<file path="config.mk">
export PLATFORM = asap7
export DESIGN_NAME = mc_main_ctrl
export DESIGN_NICKNAME = d
export VERILOG_FILES = /design/src/rtl/mc_main_ctrl.sv
export SDC_FILE = /design/constraint.sdc
export NUM_CORES = 1
export LEC_CHECK = 0
export ABC_CLOCK_PERIOD_IN_PS = 570
export BUFFER_PORTS_ARGS = -buffer_cell BUFx4_ASAP7_75t_R
export CORE_UTILIZATION = 33
export CORNER = TC
export DETAILED_ROUTE_END_ITERATION = 8
export GPL_TIMING_DRIVEN = 1
export MAX_ROUTING_LAYER = M5
export PLACE_DENSITY = 0.73
export SLEW_MARGIN = 0
export SYNTH_ARGS = -nofsm -noshare
export SYNTH_HDL_FRONTEND = slang
export SYNTH_SLANG_ARGS = --single-unit
</file>
<file path="constraint.sdc">
# times in ps, capacitances in fF
create_clock -name clk -period 570 [get_ports clk]
set_input_delay 57 -clock clk [delete_from_list [all_inputs] [get_ports clk]]
set_output_delay 57 -clock clk [all_outputs]
set_load 1 [all_outputs]
</file>
<file path="src/rtl/mc_main_ctrl.sv">
// Main control FSM for the multicycle MIPS datapath, with a ready-based memory handshake and timeout.
// Optional performance counters (cycle_cnt, instr_cnt) are present when MC_MAIN_CTRL_PERF_CNT_EN is defined.
module mc_main_ctrl #(
    parameter int MEM_TIMEOUT = 15
) (
    input  logic        clk,
    input  logic        rst,
    input  logic [31:0] instr,
    input  logic        zero,
    input  logic        mem_ready,
    output logic        ir_write,
    output logic        iord,
    output logic        mem_r_en,
    output logic        mem_w_en,
    output logic        pc_write,
    output logic [1:0]  pc_src,
    output logic        is_imm,
    output logic [3:0]  exe_cmd,
    output logic        wb_en,
    output logic        mem_to_reg,
    output logic        reg_dst,
    output logic        illegal_instr,
    output logic        bus_error,
    output logic [3:0]  state
`ifdef MC_MAIN_CTRL_PERF_CNT_EN
    ,
    output logic [31:0] cycle_cnt,
    output logic [31:0] instr_cnt
`endif
);

    typedef enum logic [3:0] {
        S_FETCH     = 4'd0,
        S_DECODE    = 4'd1,
        S_MEM_ADDR  = 4'd2,
        S_MEM_READ  = 4'd3,
        S_MEM_WB    = 4'd4,
        S_MEM_WRITE = 4'd5,
        S_EXECUTE   = 4'd6,
        S_ALU_WB    = 4'd7,
        S_BRANCH    = 4'd8,
        S_JUMP      = 4'd9
    } state_e;

    localparam logic [5:0] OP_RTYPE = 6'b000000, OP_LW   = 6'b100011, OP_SW   = 6'b101011;
    localparam logic [5:0] OP_ADDI  = 6'b001000, OP_ANDI = 6'b001100, OP_ORI  = 6'b001101;
    localparam logic [5:0] OP_SLTI  = 6'b001010, OP_BEQ  = 6'b000100, OP_BNE  = 6'b000101;
    localparam logic [5:0] OP_J     = 6'b000010;

    localparam logic [3:0] CMD_ADD = 4'b0000, CMD_SUB = 4'b0010, CMD_AND = 4'b0100, CMD_OR  = 4'b0101;
    localparam logic [3:0] CMD_NOR = 4'b0110, CMD_XOR = 4'b0111, CMD_SLL = 4'b1000, CMD_SRA = 4'b1001;
    localparam logic [3:0] CMD_SRL = 4'b1010, CMD_SLT = 4'b1100;

    localparam int              WAIT_W   = (MEM_TIMEOUT > 0) ? $clog2(MEM_TIMEOUT + 1) : 1;
    localparam logic [WAIT_W-1:0] WAIT_MAX = WAIT_W'(MEM_TIMEOUT);
    localparam bit              TO_EN    = (MEM_TIMEOUT > 0);

    state_e            state_q, state_d;
    logic [WAIT_W-1:0] wait_q, wait_d;

    logic [5:0] opcode, funct;
    logic       is_rtype, r_ok, mem_state, timeout;
    logic [3:0] r_cmd, i_cmd;
    logic       ir_write_raw, iord_raw, mem_r_en_raw, mem_w_en_raw, pc_write_raw;
    logic [1:0] pc_src_raw;
    logic       is_imm_raw, wb_en_raw, mem_to_reg_raw, reg_dst_raw, illegal_raw, bus_error_raw;
    logic [3:0] exe_cmd_raw;
    logic       unused_instr;

    assign opcode       = instr[31:26];
    assign funct        = instr[5:0];
    assign is_rtype     = (opcode == OP_RTYPE);
    assign unused_instr = &{1'b0, instr[25:6]};

    always_comb begin
        r_ok  = 1'b1;
        r_cmd = CMD_ADD;
        case (funct)
            6'b100000, 6'b100001: r_cmd = CMD_ADD;
            6'b100010, 6'b100011: r_cmd = CMD_SUB;
            6'b100100:            r_cmd = CMD_AND;
            6'b100101:            r_cmd = CMD_OR;
            6'b100111:            r_cmd = CMD_NOR;
            6'b100110:            r_cmd = CMD_XOR;
            6'b000000:            r_cmd = CMD_SLL;
            6'b000011:            r_cmd = CMD_SRA;
            6'b000010:            r_cmd = CMD_SRL;
            6'b101010:            r_cmd = CMD_SLT;
            default:              r_ok  = 1'b0;
        endcase
    end

    always_comb begin
        i_cmd = CMD_ADD;
        case (opcode)
            OP_ANDI: i_cmd = CMD_AND;
            OP_ORI:  i_cmd = CMD_OR;
            OP_SLTI: i_cmd = CMD_SLT;
            default: i_cmd = CMD_ADD;
        endcase
    end

    // Completion wins over timeout: the threshold only fires when mem_ready is low.
    assign mem_state = (state_q == S_FETCH) || (state_q == S_MEM_READ) || (state_q == S_MEM_WRITE);
    assign timeout   = TO_EN && mem_state && !mem_ready && (wait_q == WAIT_MAX);

    always_comb begin
        state_d        = state_q;
        ir_write_raw   = 1'b0;
        iord_raw       = 1'b0;
        mem_r_en_raw   = 1'b0;
        mem_w_en_raw   = 1'b0;
        pc_write_raw   = 1'b0;
        pc_src_raw     = 2'b00;
        is_imm_raw     = 1'b0;
        exe_cmd_raw    = CMD_ADD;
        wb_en_raw      = 1'b0;
        mem_to_reg_raw = 1'b0;
        reg_dst_raw    = 1'b0;
        illegal_raw    = 1'b0;
        bus_error_raw  = 1'b0;
        case (state_q)
            S_FETCH: begin
                if (timeout) begin
                    bus_error_raw = 1'b1;
                    state_d       = S_FETCH;
                end else begin
                    mem_r_en_raw = 1'b1;
                    if (mem_ready) begin
                        ir_write_raw = 1'b1;
                        pc_write_raw = 1'b1;
                        state_d      = S_DECODE;
                    end
                end
            end
            S_DECODE: begin
                case (opcode)
                    OP_LW, OP_SW:                      state_d = S_MEM_ADDR;
                    OP_ADDI, OP_ANDI, OP_ORI, OP_SLTI: state_d = S_EXECUTE;
                    OP_BEQ, OP_BNE:                    state_d = S_BRANCH;
                    OP_J:                              state_d = S_JUMP;
                    OP_RTYPE: begin
                        if (r_ok) begin
                            state_d = S_EXECUTE;
                        end else begin
                            illegal_raw = 1'b1;
                            state_d     = S_FETCH;
                        end
                    end
                    default: begin
                        illegal_raw = 1'b1;
                        state_d     = S_FETCH;
                    end
                endcase
            end
            S_MEM_ADDR: begin
                is_imm_raw  = 1'b1;
                exe_cmd_raw = CMD_ADD;
                state_d     = (opcode == OP_SW) ? S_MEM_WRITE : S_MEM_READ;
            end
            S_MEM_READ: begin
                iord_raw = 1'b1;
                if (timeout) begin
                    bus_error_raw = 1'b1;
                    state_d       = S_FETCH;
                end else begin
                    mem_r_en_raw = 1'b1;
                    if (mem_ready) state_d = S_MEM_WB;
                end
            end
            S_MEM_WB: begin
                wb_en_raw      = 1'b1;
                mem_to_reg_raw = 1'b1;
                state_d        = S_FETCH;
            end
            S_MEM_WRITE: begin
                iord_raw = 1'b1;
                if (timeout) begin
                    bus_error_raw = 1'b1;
                    state_d       = S_FETCH;
                end else begin
                    mem_w_en_raw = 1'b1;
                    if (mem_ready) state_d = S_FETCH;
                end
            end
            S_EXECUTE: begin
                is_imm_raw  = !is_rtype;
                exe_cmd_raw = is_rtype ? r_cmd : i_cmd;
                state_d     = S_ALU_WB;
            end
            S_ALU_WB: begin
                wb_en_raw   = 1'b1;
                reg_dst_raw = is_rtype;
                state_d     = S_FETCH;
            end
            S_BRANCH: begin
                exe_cmd_raw  = CMD_SUB;
                pc_src_raw   = 2'b01;
                pc_write_raw = (opcode == OP_BNE) ? !zero : zero;
                state_d      = S_FETCH;
            end
            S_JUMP: begin
                pc_src_raw   = 2'b10;
                pc_write_raw = 1'b1;
                state_d      = S_FETCH;
            end
            default: state_d = S_FETCH;
        endcase
    end

    always_comb begin
        wait_d = wait_q;
        if ((state_d != state_q) || timeout) begin
            wait_d = '0;
        end else if (TO_EN && mem_state && !mem_ready) begin
            wait_d = wait_q + WAIT_W'(1);
        end
    end

    always_ff @(posedge clk or negedge rst) begin
        if (!rst) begin
            state_q <= S_FETCH;
            wait_q  <= '0;
        end else begin
            state_q <= state_d;
            wait_q  <= wait_d;
        end
    end

    // Reset gates every enable combinationally so an in-flight write-back is cut off at once.
    assign ir_write      = rst & ir_write_raw;
    assign iord          = rst & iord_raw;
    assign mem_r_en      = rst & mem_r_en_raw;
    assign mem_w_en      = rst & mem_w_en_raw;
    assign pc_write      = rst & pc_write_raw;
    assign pc_src        = rst ? pc_src_raw : 2'b00;
    assign is_imm        = rst & is_imm_raw;
    assign exe_cmd       = rst ? exe_cmd_raw : 4'b0000;
    assign wb_en         = rst & wb_en_raw;
    assign mem_to_reg    = rst & mem_to_reg_raw;
    assign reg_dst       = rst & reg_dst_raw;
    assign illegal_instr = rst & illegal_raw;
    assign bus_error     = rst & bus_error_raw;
    assign state         = state_q;

`ifdef MC_MAIN_CTRL_PERF_CNT_EN
    logic        instr_done;
    logic [31:0] cycle_cnt_q, instr_cnt_q;

    assign instr_done = (state_d == S_FETCH) && !timeout &&
                        ((state_q == S_MEM_WB) || (state_q == S_MEM_WRITE) || (state_q == S_ALU_WB) ||
                         (state_q == S_BRANCH) || (state_q == S_JUMP));

    always_ff @(posedge clk or negedge rst) begin
        if (!rst) begin
            cycle_cnt_q <= '0;
            instr_cnt_q <= '0;
        end else begin
            cycle_cnt_q <= cycle_cnt_q + 32'd1;
            if (instr_done) instr_cnt_q <= instr_cnt_q + 32'd1;
        end
    end

    assign cycle_cnt = cycle_cnt_q;
    assign instr_cnt = instr_cnt_q;
`endif

endmodule

</file>
======== Word-level counts from Yosys, hierarchy flattened ========
Index checks and enable logic that the tools add are counted.
storage, ports and cells
  register bits after elaboration ......... 8
  logic and storage cells ................. 105
operators by class
  add/sub/neg operators ................... 1
  equal/unequal tests ..................... 31
  mux-type cells .......................... 38
  bitwise gates (word level) .............. 11
  reductions and logical operators ........ 22
operator list
  kind                 count
  $eq 6x6->1 const B   11
  $mux 4               10
  $pmux 4 s9           1
  $eq 6x4->1 const B   4
  $pmux 4 s6           1
  $pmux 4 s5           1
  $eq 6x2->1 const B   3
  $eq 4x3->1 const B   4
  $mux 1               16
  $eq 4x4->1 const B   3
  $eq 6x3->1 const B   2
  $logic_not 6->1      2
  $pmux 4 s3           1
  $reduce_or 12->1     1
  $reduce_or 2->1      6
  $and 1x1->1          11
  $reduce_or 9->1      1
  $eq 4x2->1 const B   2
  $pmux 4 s2           1
  $mux 3               2
  $add 4x1->4 const B  1
  $eq 4x1->1 const B   1
  $logic_not 4->1      1
  $ne 4x4->1           1
  10 further kinds     16

======== Longest topological paths before layout ========
Gate-level depths: netlist of the first run.
  depth after elaboration ................. 10
  mapped depth ............................ 6
  mapped depth without buffers ............ 5

======== Least setup slack after synthesis of the first run ========
Ideal clock, no wire load.
  path type ............................... reg-to-output
  start point ............................. register state_q[2] (netlist: state[2])
  end point ............................... output port mem_r_en
  data arrival time ....................... 218.3 ps
  required time ........................... 513.0 ps
  setup slack ............................. 294.7 ps
  cell stages (with the launch flop) ...... 7
  path through ............................ DFFASRHQNx1 -> BUFx6f -> XOR2x1 -> AO21x2 -> AND2x2 -> NAND2x1 -> AND5x2
on the way
  longest elaborated chain between the ends .. 8
RTL lines
  item                                                  line      text
  start, declared                                       58        state_e state_q, state_d;
  start signal, assigned                                225       state_q <= state_d;
  $eq 4x2->1 / $logic_not 4->1 (equally long branches)  104, 122
  $logic_or 1x1->1 (2 in a row)                         104       assign mem_state = (state_q == S_FETCH) || (state_q == S_MEM_READ) || (state_q == S_MEM_WRITE);
  $logic_and 1x1->1 (2 in a row)                        105       assign timeout = TO_EN && mem_state && !mem_ready && (wait_q == WAIT_MAX);
  $mux 1                                                124, 163
  $mux 1 *                                              -
  $and 1x1->1 *                                         233       assign mem_r_en = rst & mem_r_en_raw;
  end, declared                                         13        output logic mem_r_en,
Every way passes the cells marked *; elsewhere a longest branch is shown, timed or not.

======== Worst setup path after layout of the first run ========
Same ends and word-level chain as after synthesis.

==> flow_metrics.tcl, run 1 <==
set metrics [dict create \
    status "finished, final reports clean" \
    cp_max_fo 10 \
    relSlewSlack_pct 70.1 \
    io_buffers 36 \
    clock_path_buffers 2 \
    place_hpwl_um 270 \
    r2r_start "state[2]" \
    fin_tns_setup_ps 0 \
    synth.largest_area_cell "DFFASRHQNx1" \
    leakagePower_uw 0.0167 \
    path_class "reg2out" \
    gr-total-overflow 0 \
    min_path_type "in2async" \
    ys_seq_elements 8 \
    tightest_slew_ps 95.7 \
    dp_slack_ps 233 \
    grt_first_pass_wirelength_um 543 \
    fp.coreArea_sq_um 39.9 \
    slew_violations 0 \
    hold_buffers 0 \
    drtIter0Drc 17 \
    hold_violations 0 \
    p_per_area_nw_per_um2 5710 \
    area_delta_synth_final_pct 36.5 \
    rows 23 \
    fmax_mhz 2630 \
    netlist_top_cells_area "DFFASRHQNx1, AND3x1, AND4x1" \
    r2r_end "state[1]" \
    yosysSeqAreaShare_pct 22.1 \
    initial_core_util_pct 34.5 \
    async_flop_share_pct 100 \
    die_area_sq_um 71.5 \
    critPathCapture "mem_r_en" \
    pin_count 57 \
    period_share_pct 66.7 \
    critical_path_arrival_ps 323 \
    min_period_ps 380 \
    rsz0062_at_grt "false" \
    root_buffer "BUFx2" \
    grt_pass1_vias 1238 \
    clock-sinks 8 \
    cts_resized 0 \
    drt.antenna.violating_nets 0 \
    clkLatencyLatePin_ps 37 \
    drc 0 \
    fin_ws_ps 190 \
    grt_max_degree 18 \
    avgRoutedWirePerCell_um 1.58 \
    dieHeight_um 8.45 \
    synth_top_area_share_pct 22.1 \
    r2r_slack_ps 303 \
    layout-drive-gt1-share_pct 41.7 \
    fin_nets 201 \
    cts_made_buffers 3 \
    synth_cells 122 \
    design_area_sq_um 18.8 \
    required_ps 513 \
    placed_cell_area_sq_um 18.5 \
    syn_avg_cell_area_sq_um 0.113 \
    skew_ps 1.71 \
    crit_start "state[2]" \
    ys_warn_count 1 \
    synth_flop_cell "DFFASRHQNx1" \
    startpoint_type "flip-flop" \
    antenna_cells 0 \
    drt_first_pass_iters 2 \
    via_per_inst 6.39 \
    finalWirelength_um 330 \
    gp_congestion 0.558 \
    end_kind "output pin" \
    grtUsageTotal_pct 7.71 \
    netlist_area_sq_um 13.7 \
    nFillCells 228 \
    yosysUniqueCellTypes 31 \
    drv_cap 0 \
    die_w_um 8.45 \
    reg2regPathDepth 5 \
    vdd.ir_drop.worst_mv 1.29 \
    setup_viol 0 \
    cts.htree.levels 1 \
    cts_setup_buffers 0 \
    clk_pin_slew_worst_paths_ps 15 \
    fin_util_pct 47.0 \
    cts_tree "built" \
    vias 1336 \
]
worst min path at each step:
stage                     startpoint  slack [ps]  cells after the start   endpoint
final                            rst          21                      1  wait_q[3]
after global routing             rst          20                      1  wait_q[2]
after CTS                        rst          21                      1  wait_q[2]
after detailed placement         rst          63                      1  wait_q[3]
after global placement           rst          63                      1  wait_q[3]
after floorplan                  rst          36                      0   state[0]
worst max-delay path, cell delays in order (launching register included):
cell and delay (ps):
DFFASRHQNx1 95, XOR2x1 43, AO21x2 34, AND2x2 26
NAND2x1 19, AND5x2 42, BUFx4 25
where the power goes:
group          total, uW  internal [uW]  switching [uW]
logic               67.3           39.2            28.1
clock network       10.9           5.38            5.53
registers           28.9           18.7            10.2
layout by cell type (no fill, tap or decap), types with 4 or more instances in the layout:
master       instances
AND2x2               8
AND3x1              15
AND4x1              10
AO21x1               8
AO32x1               4
BUFx4               36
DFFASRHQNx1          8
INVx1               16
NOR2x1               8
OA211x2              5
OR3x1                7
TIEHIx1              8
cells in the mapped netlist, types with 2 or more instances:
cell / instances
OA21x2: 2
BUFx2: 2
XOR2x2: 2
OR4x1: 2
XNOR2x2: 2
NOR2x1: 8
AO32x1: 4
DFFASRHQNx1: 8
NAND2x1: 2
AND2x2: 8
OA211x2: 5
OR2x2: 3
OAI21x1: 2
AND5x1: 3
AND3x1: 15
INVx1: 16
AND4x1: 10
BUFx6f: 2
OR3x1: 7
AO21x1: 8
state kept, by name, indices dropped and copies added (netlist names):
name,cells
state,4
wait_q,4
stage by stage:
stage	total power [uW]	std cells	hold WS (ps)
finish	107	209	21.0
CTS	107	209	20.7
global route	111	209	19.6
global placement	95.9	206	62.8
detailed placement	96.5	206	63.1
floorplan	80.9	129	35.8
routing by layer:
layer	wire length, um	track usage, %	vias up
M2	127	13.4	712
M5	9	1.95	0
M7	0	-	-
M6	0	-	0
M4	38	2.22	16
M1	-	-	518
M3	155	11.3	90
kinds of logic after synthesis:
group	share of synthesized area, %
and+or+nand+nor	42.8
AOI/OAI and AO/OA	19.0
buffers and inverters	9.86
DFF	22.1
xor gates and xnor gates	5.94
other	0.318
area by class of cell:
type                    count  area (sq um)  share of cell area, %
multi-input cells          90          9.32                   49.7
clock buffers               3         0.219                   1.17
inverters                  18         0.831                   4.43
repair buffers             36          3.67                   19.6
well taps                  46          1.34                   7.15
flip-flops and latches      8          3.03                   16.2
tie cells                   8         0.350                   1.86
Note: power is estimated with default switching activity, not from simulation.
==> run 2: changes to the inputs <==
- ABC_CLOCK_PERIOD_IN_PS: 570 -> 341
- PLACE_DENSITY: 0.73 -> 0.75
- clock period: 570 -> 341 ps (I/O delays scaled with it)
==> flow_metrics.tcl, run 2 (same netlist as run 1, synthesis figures left out) <==
set metrics [dict create \
    period_share_pct 96.6 \
    rsz0062_at_grt "false" \
    rows 23 \
    grt_max_degree 18 \
    via_per_inst 6.29 \
    place_hpwl_um 276 \
    r2r_slack_ps 96 \
    vias 1346 \
    min_path_type "in2async" \
    clkLatencyLatePin_ps 37 \
    nFillCells 235 \
    critical_path_arrival_ps 295 \
    drv_cap 0 \
    layout_commonest_cell "BUFx4" \
    layout-drive-gt1-share_pct 43.5 \
    fin_tns_setup_ps 0 \
    grtUsageTotal_pct 8.02 \
    clock-sinks 8 \
    initial_core_util_pct 34.5 \
    leakagePower_uw 0.0174 \
    drtIter0Drc 15 \
    die_w_um 8.45 \
    avgRoutedWirePerCell_um 1.55 \
    placed_cells 210 \
    gr-total-overflow 0 \
    area_delta_synth_final_pct 39.6 \
    slew_violations 0 \
    cts_made_buffers 3 \
    reg2regPathDepth 5 \
    drt_first_pass_iters 4 \
    relSlewSlack_pct 85.3 \
    multi_input_area_sq_um 9.32 \
    io_buffers 36 \
    hold_violations 0 \
    clk_pin_slew_worst_paths_ps 15 \
    drc 0 \
    crit_start "state[1]" \
    r2r_end "state[1]" \
    die_area_sq_um 71.5 \
    end_kind "output pin" \
    grt_pass1_vias 1317 \
    startpoint_type "flip-flop" \
    required_ps 307 \
    dieHeight_um 8.45 \
    antenna_cells 0 \
    most-common-layout-cells "BUFx4, INVx1, AND3x1" \
    vdd.ir_drop.worst_mv 2.21 \
    root_buffer "BUFx2" \
    cp_max_fo 6 \
    gp_congestion 0.553 \
    skew_ps 1.85 \
    tightest_slew_ps 47.0 \
    critPathCapture "exe_cmd[0]" \
    path_class "reg2out" \
    status "finished, final reports clean" \
    fin_nets 206 \
    cts_tree "built" \
    r2r_start "wait_q[0]" \
    cts.htree.levels 1 \
    grt_first_pass_wirelength_um 566 \
    pin_count 57 \
    finalWirelength_um 332 \
    min_period_ps 329 \
    drt.antenna.violating_nets 0 \
    p_per_area_nw_per_um2 9680 \
    setup_viol 0 \
    fin_total_pwr_uw 186 \
    fin_cells 214 \
    fmax_mhz 3040 \
    cts_setup_buffers 0 \
    fp.coreArea_sq_um 39.9 \
    clock_path_buffers 2 \
    seqCellArea_sq_um 3.03 \
]
## run 2: cell types whose count changed in the layout (fill, tap and decap cells not counted)
cell | previous run | this run
BUFx3 | 0 | 4
BUFx2 | 3 | 4
## run 2: cell type report
cell class | count | area share (%)
inverters | 18 | 4.33
repair buffers | 41 | 21.4
clock buffers | 3 | 1.14
tie cells | 8 | 1.82
flip-flops and latches | 8 | 15.8
well taps | 46 | 6.99
multi-input cells | 90 | 48.6
## run 2: routing by layer
layer | vias to the layer above | wire length [um] | track usage (%)
M1 | 527 | - | -
M2 | 704 | 114 | 12.8
M3 | 95 | 167 | 12.6
M4 | 20 | 39 | 2.58
M5 | 0 | 10 | 1.89
M6 | 0 | 0 | -
M7 | - | 0 | -
## run 2: worst min-delay path by stage
stage | startpoint | end
2_1_floorplan | rst | state[0]
3_3_place_gp | rst | wait_q[3]
3_5_place_dp | rst | wait_q[3]
4_1_cts | rst | wait_q[2]
5_1_grt | rst | wait_q[2]
6_report | rst | wait_q[0]
## run 2: timing repair
item,4_1_cts,5_1_grt
hold endpoints to repair,8,0
gates resized for setup,0,0
hold buffers,1,0
setup endpoints to repair,0,0
## run 2: worst max-delay path, stage by stage, from the launching register on
cell and delay (ps):
DFFASRHQNx1 74, BUFx3 34, INVx2 15, AND3x1 37
AND3x1 37, AND4x1 34, BUFx4 25
## run 2: through the flow
step	util, %	hold WS (ps)	cell area [sq um]	setup WS [ps]
after floorplan	-	12.9	14.1	88.6
after global placement	47.4	40.0	18.9	55.5
after detailed placement	47.4	40.1	18.9	56.5
after CTS	48.1	14.2	19.2	12.8
after global routing	48.1	14.1	19.2	2.00
final	48.1	14.4	19.2	11.8
## run 2: power breakdown
part,switching (uW),internal (uW)
sequential,9.35,31.2
clock,8.54,8.97
combinational,57.0,70.6
total,74.9,111
==> run 3: changes to the inputs <==
- ABC_CLOCK_PERIOD_IN_PS: 341 -> 340
- CELL_PAD_IN_SITES_DETAIL_PLACEMENT: unset -> 2
- CELL_PAD_IN_SITES_GLOBAL_PLACEMENT: unset -> 2
- CORE_UTILIZATION: 33 -> 26
- PLACE_DENSITY: 0.75 -> 0.92
- clock period: 341 -> 340 ps (I/O delays scaled with it)
==> flow_metrics.tcl, run 3 (same netlist as run 1, synthesis figures left out) <==
set metrics [dict create \
    status "finished, final reports clean" \
    gp_congestion 0.552 \
    max_stage_delay_ps 75 \
    gr-total-overflow 0 \
    relSlewSlack_pct 83.4 \
    cts_made_buffers 3 \
    grt_pass1_vias 1399 \
    slew_violations 0 \
    min_period_ps 328 \
    required_ps 306 \
    cts.htree.levels 1 \
    clkLatencyLatePin_ps 36 \
    fin_tns_setup_ps 0 \
    die_w_um 9.27 \
    dieHeight_um 9.27 \
    cp_num_buf_inv 3 \
    min_path_type "in2async" \
    period_share_pct 96.5 \
    fin_total_pwr_uw 190 \
    rsz0062_at_grt "false" \
    place_hpwl_um 326 \
    avgRoutedWirePerCell_um 1.72 \
    r2r_slack_ps 93 \
    area_delta_synth_final_pct 41.6 \
    wl_m4_um 17 \
    layout_commonest_cell "BUFx4" \
    drc 0 \
    grt_max_degree 18 \
    crit_family "simple AND/OR/NAND/NOR gates" \
    setup_viol 0 \
    drt.antenna.violating_nets 0 \
    leakagePower_uw 0.0176 \
    path_class "reg2out" \
    cp_max_fo 6 \
    m2Wirelength_um 141 \
    pin_count 57 \
    rows 26 \
    critical_path_arrival_ps 294 \
    antenna_cells 0 \
    die_area_sq_um 86.0 \
    cts_tree "built" \
    fp.coreArea_sq_um 50.8 \
    startpoint_type "flip-flop" \
    clock_path_buffers 2 \
    fmax_mhz 3050 \
    hold_violations 0 \
    initial_core_util_pct 27.1 \
    finalWirelength_um 381 \
    tightest_slew_ps 53.2 \
    path_depth 6 \
    drv_cap 0 \
    skew_ps 1.91 \
    io_buffers 36 \
    drtIter0Drc 7 \
    p_per_area_nw_per_um2 9750 \
    reg2regPathDepth 5 \
    fin_nets 207 \
    path_cells "BUFx3 -> INVx2 -> AND3x2 -> AND3x1 -> AND4x1 -> BUFx4" \
    vias 1309 \
    m3_length_um 208 \
    slowest_stage "DFFASRHQNx1" \
    vdd.ir_drop.worst_mv 1.37 \
    drt_first_pass_iters 3 \
    clock-sinks 8 \
    grt_first_pass_wirelength_um 646 \
    layout-drive-gt1-share_pct 44.4 \
    root_buffer "BUFx2" \
    via_per_inst 5.92 \
    grtUsageTotal_pct 7.40 \
    clk_pin_slew_worst_paths_ps 14 \
    most-common-layout-cells "BUFx4, INVx1, AND3x1" \
    end_kind "output pin" \
]
[run 3: cell count changes in the layout (fill, tap and decap cells not counted), sizes merged]
cell,previous run,this run
BUF,44,45
[run 3: worst reg2reg max path, delay by kind of cell, from the launching register on]
family           cells  stage delay [ps]
AO/OA/AOI/OAI        1               43
flip-flops           1               73
AND/OR/NAND/NOR      4              125
[run 3: repair_timing]
action	in CTS	in global routing
endpoints found under the setup margin	0	2
hold buffers	1	0
resized for setup	0	1
setup buffers	0	1
hold endpoints to repair	8	0
[run 3: power by group]
| part | switching [uW] | leakage (uW) | internal (uW) |
|---|---|---|---|
| Combinational | 57.3 | 0.0162 | 73.3 |
| Clock | 8.23 | 0.000205 | 8.99 |
| Sequential | 10.6 | 0.00119 | 31.3 |
[run 3: cell type report]
| class | count | area, sq um |
|---|---|---|
| fill | 336 | 31.3 |
| multi-input combinational | 90 | 9.33 |
| timing repair buffer | 42 | 4.18 |
| sequential | 8 | 3.03 |
| tap | 52 | 1.52 |
| inverter | 18 | 0.831 |
| tie | 8 | 0.350 |
| clock buffer | 3 | 0.219 |
[run 3: metrics by stage]
step / std cells / hold slack, ps / area (sq um) / util [%] / setup WS, ps
after global routing: 221 / 14.2 / 19.5 / 38.3 / 1.25
after floorplan: 129 / 12.8 / 14.1 / - / 87.7
final: 221 / 15.6 / 19.5 / 38.3 / 11.8
after global placement: 216 / 40.0 / 19.1 / 37.5 / 50.5
after CTS: 220 / 14.8 / 19.4 / 38.1 / 6.25
after detailed placement: 216 / 40.4 / 19.1 / 37.5 / 48.4
[run 3: final timing paths]
path | startpoint | endpoint
setup / recovery | state[1] | exe_cmd[0]
hold / removal | rst | wait_q[0]
setup reg to reg | wait_q[0] | state[1]
hold reg to reg | wait_q[2] | wait_q[2]
max in group asynchronous | rst | state[2]
min in group clk | instr[30] | state[3]
[run 3: metal layers]
layer	global-route usage, %	part of all wire [%]	up-vias
M7	-	0	-
M6	-	0	0
M5	1.43	3.4	0
M4	1.84	4.5	20
M3	13.0	55	57
M2	11.0	37	702
M1	-	-	530
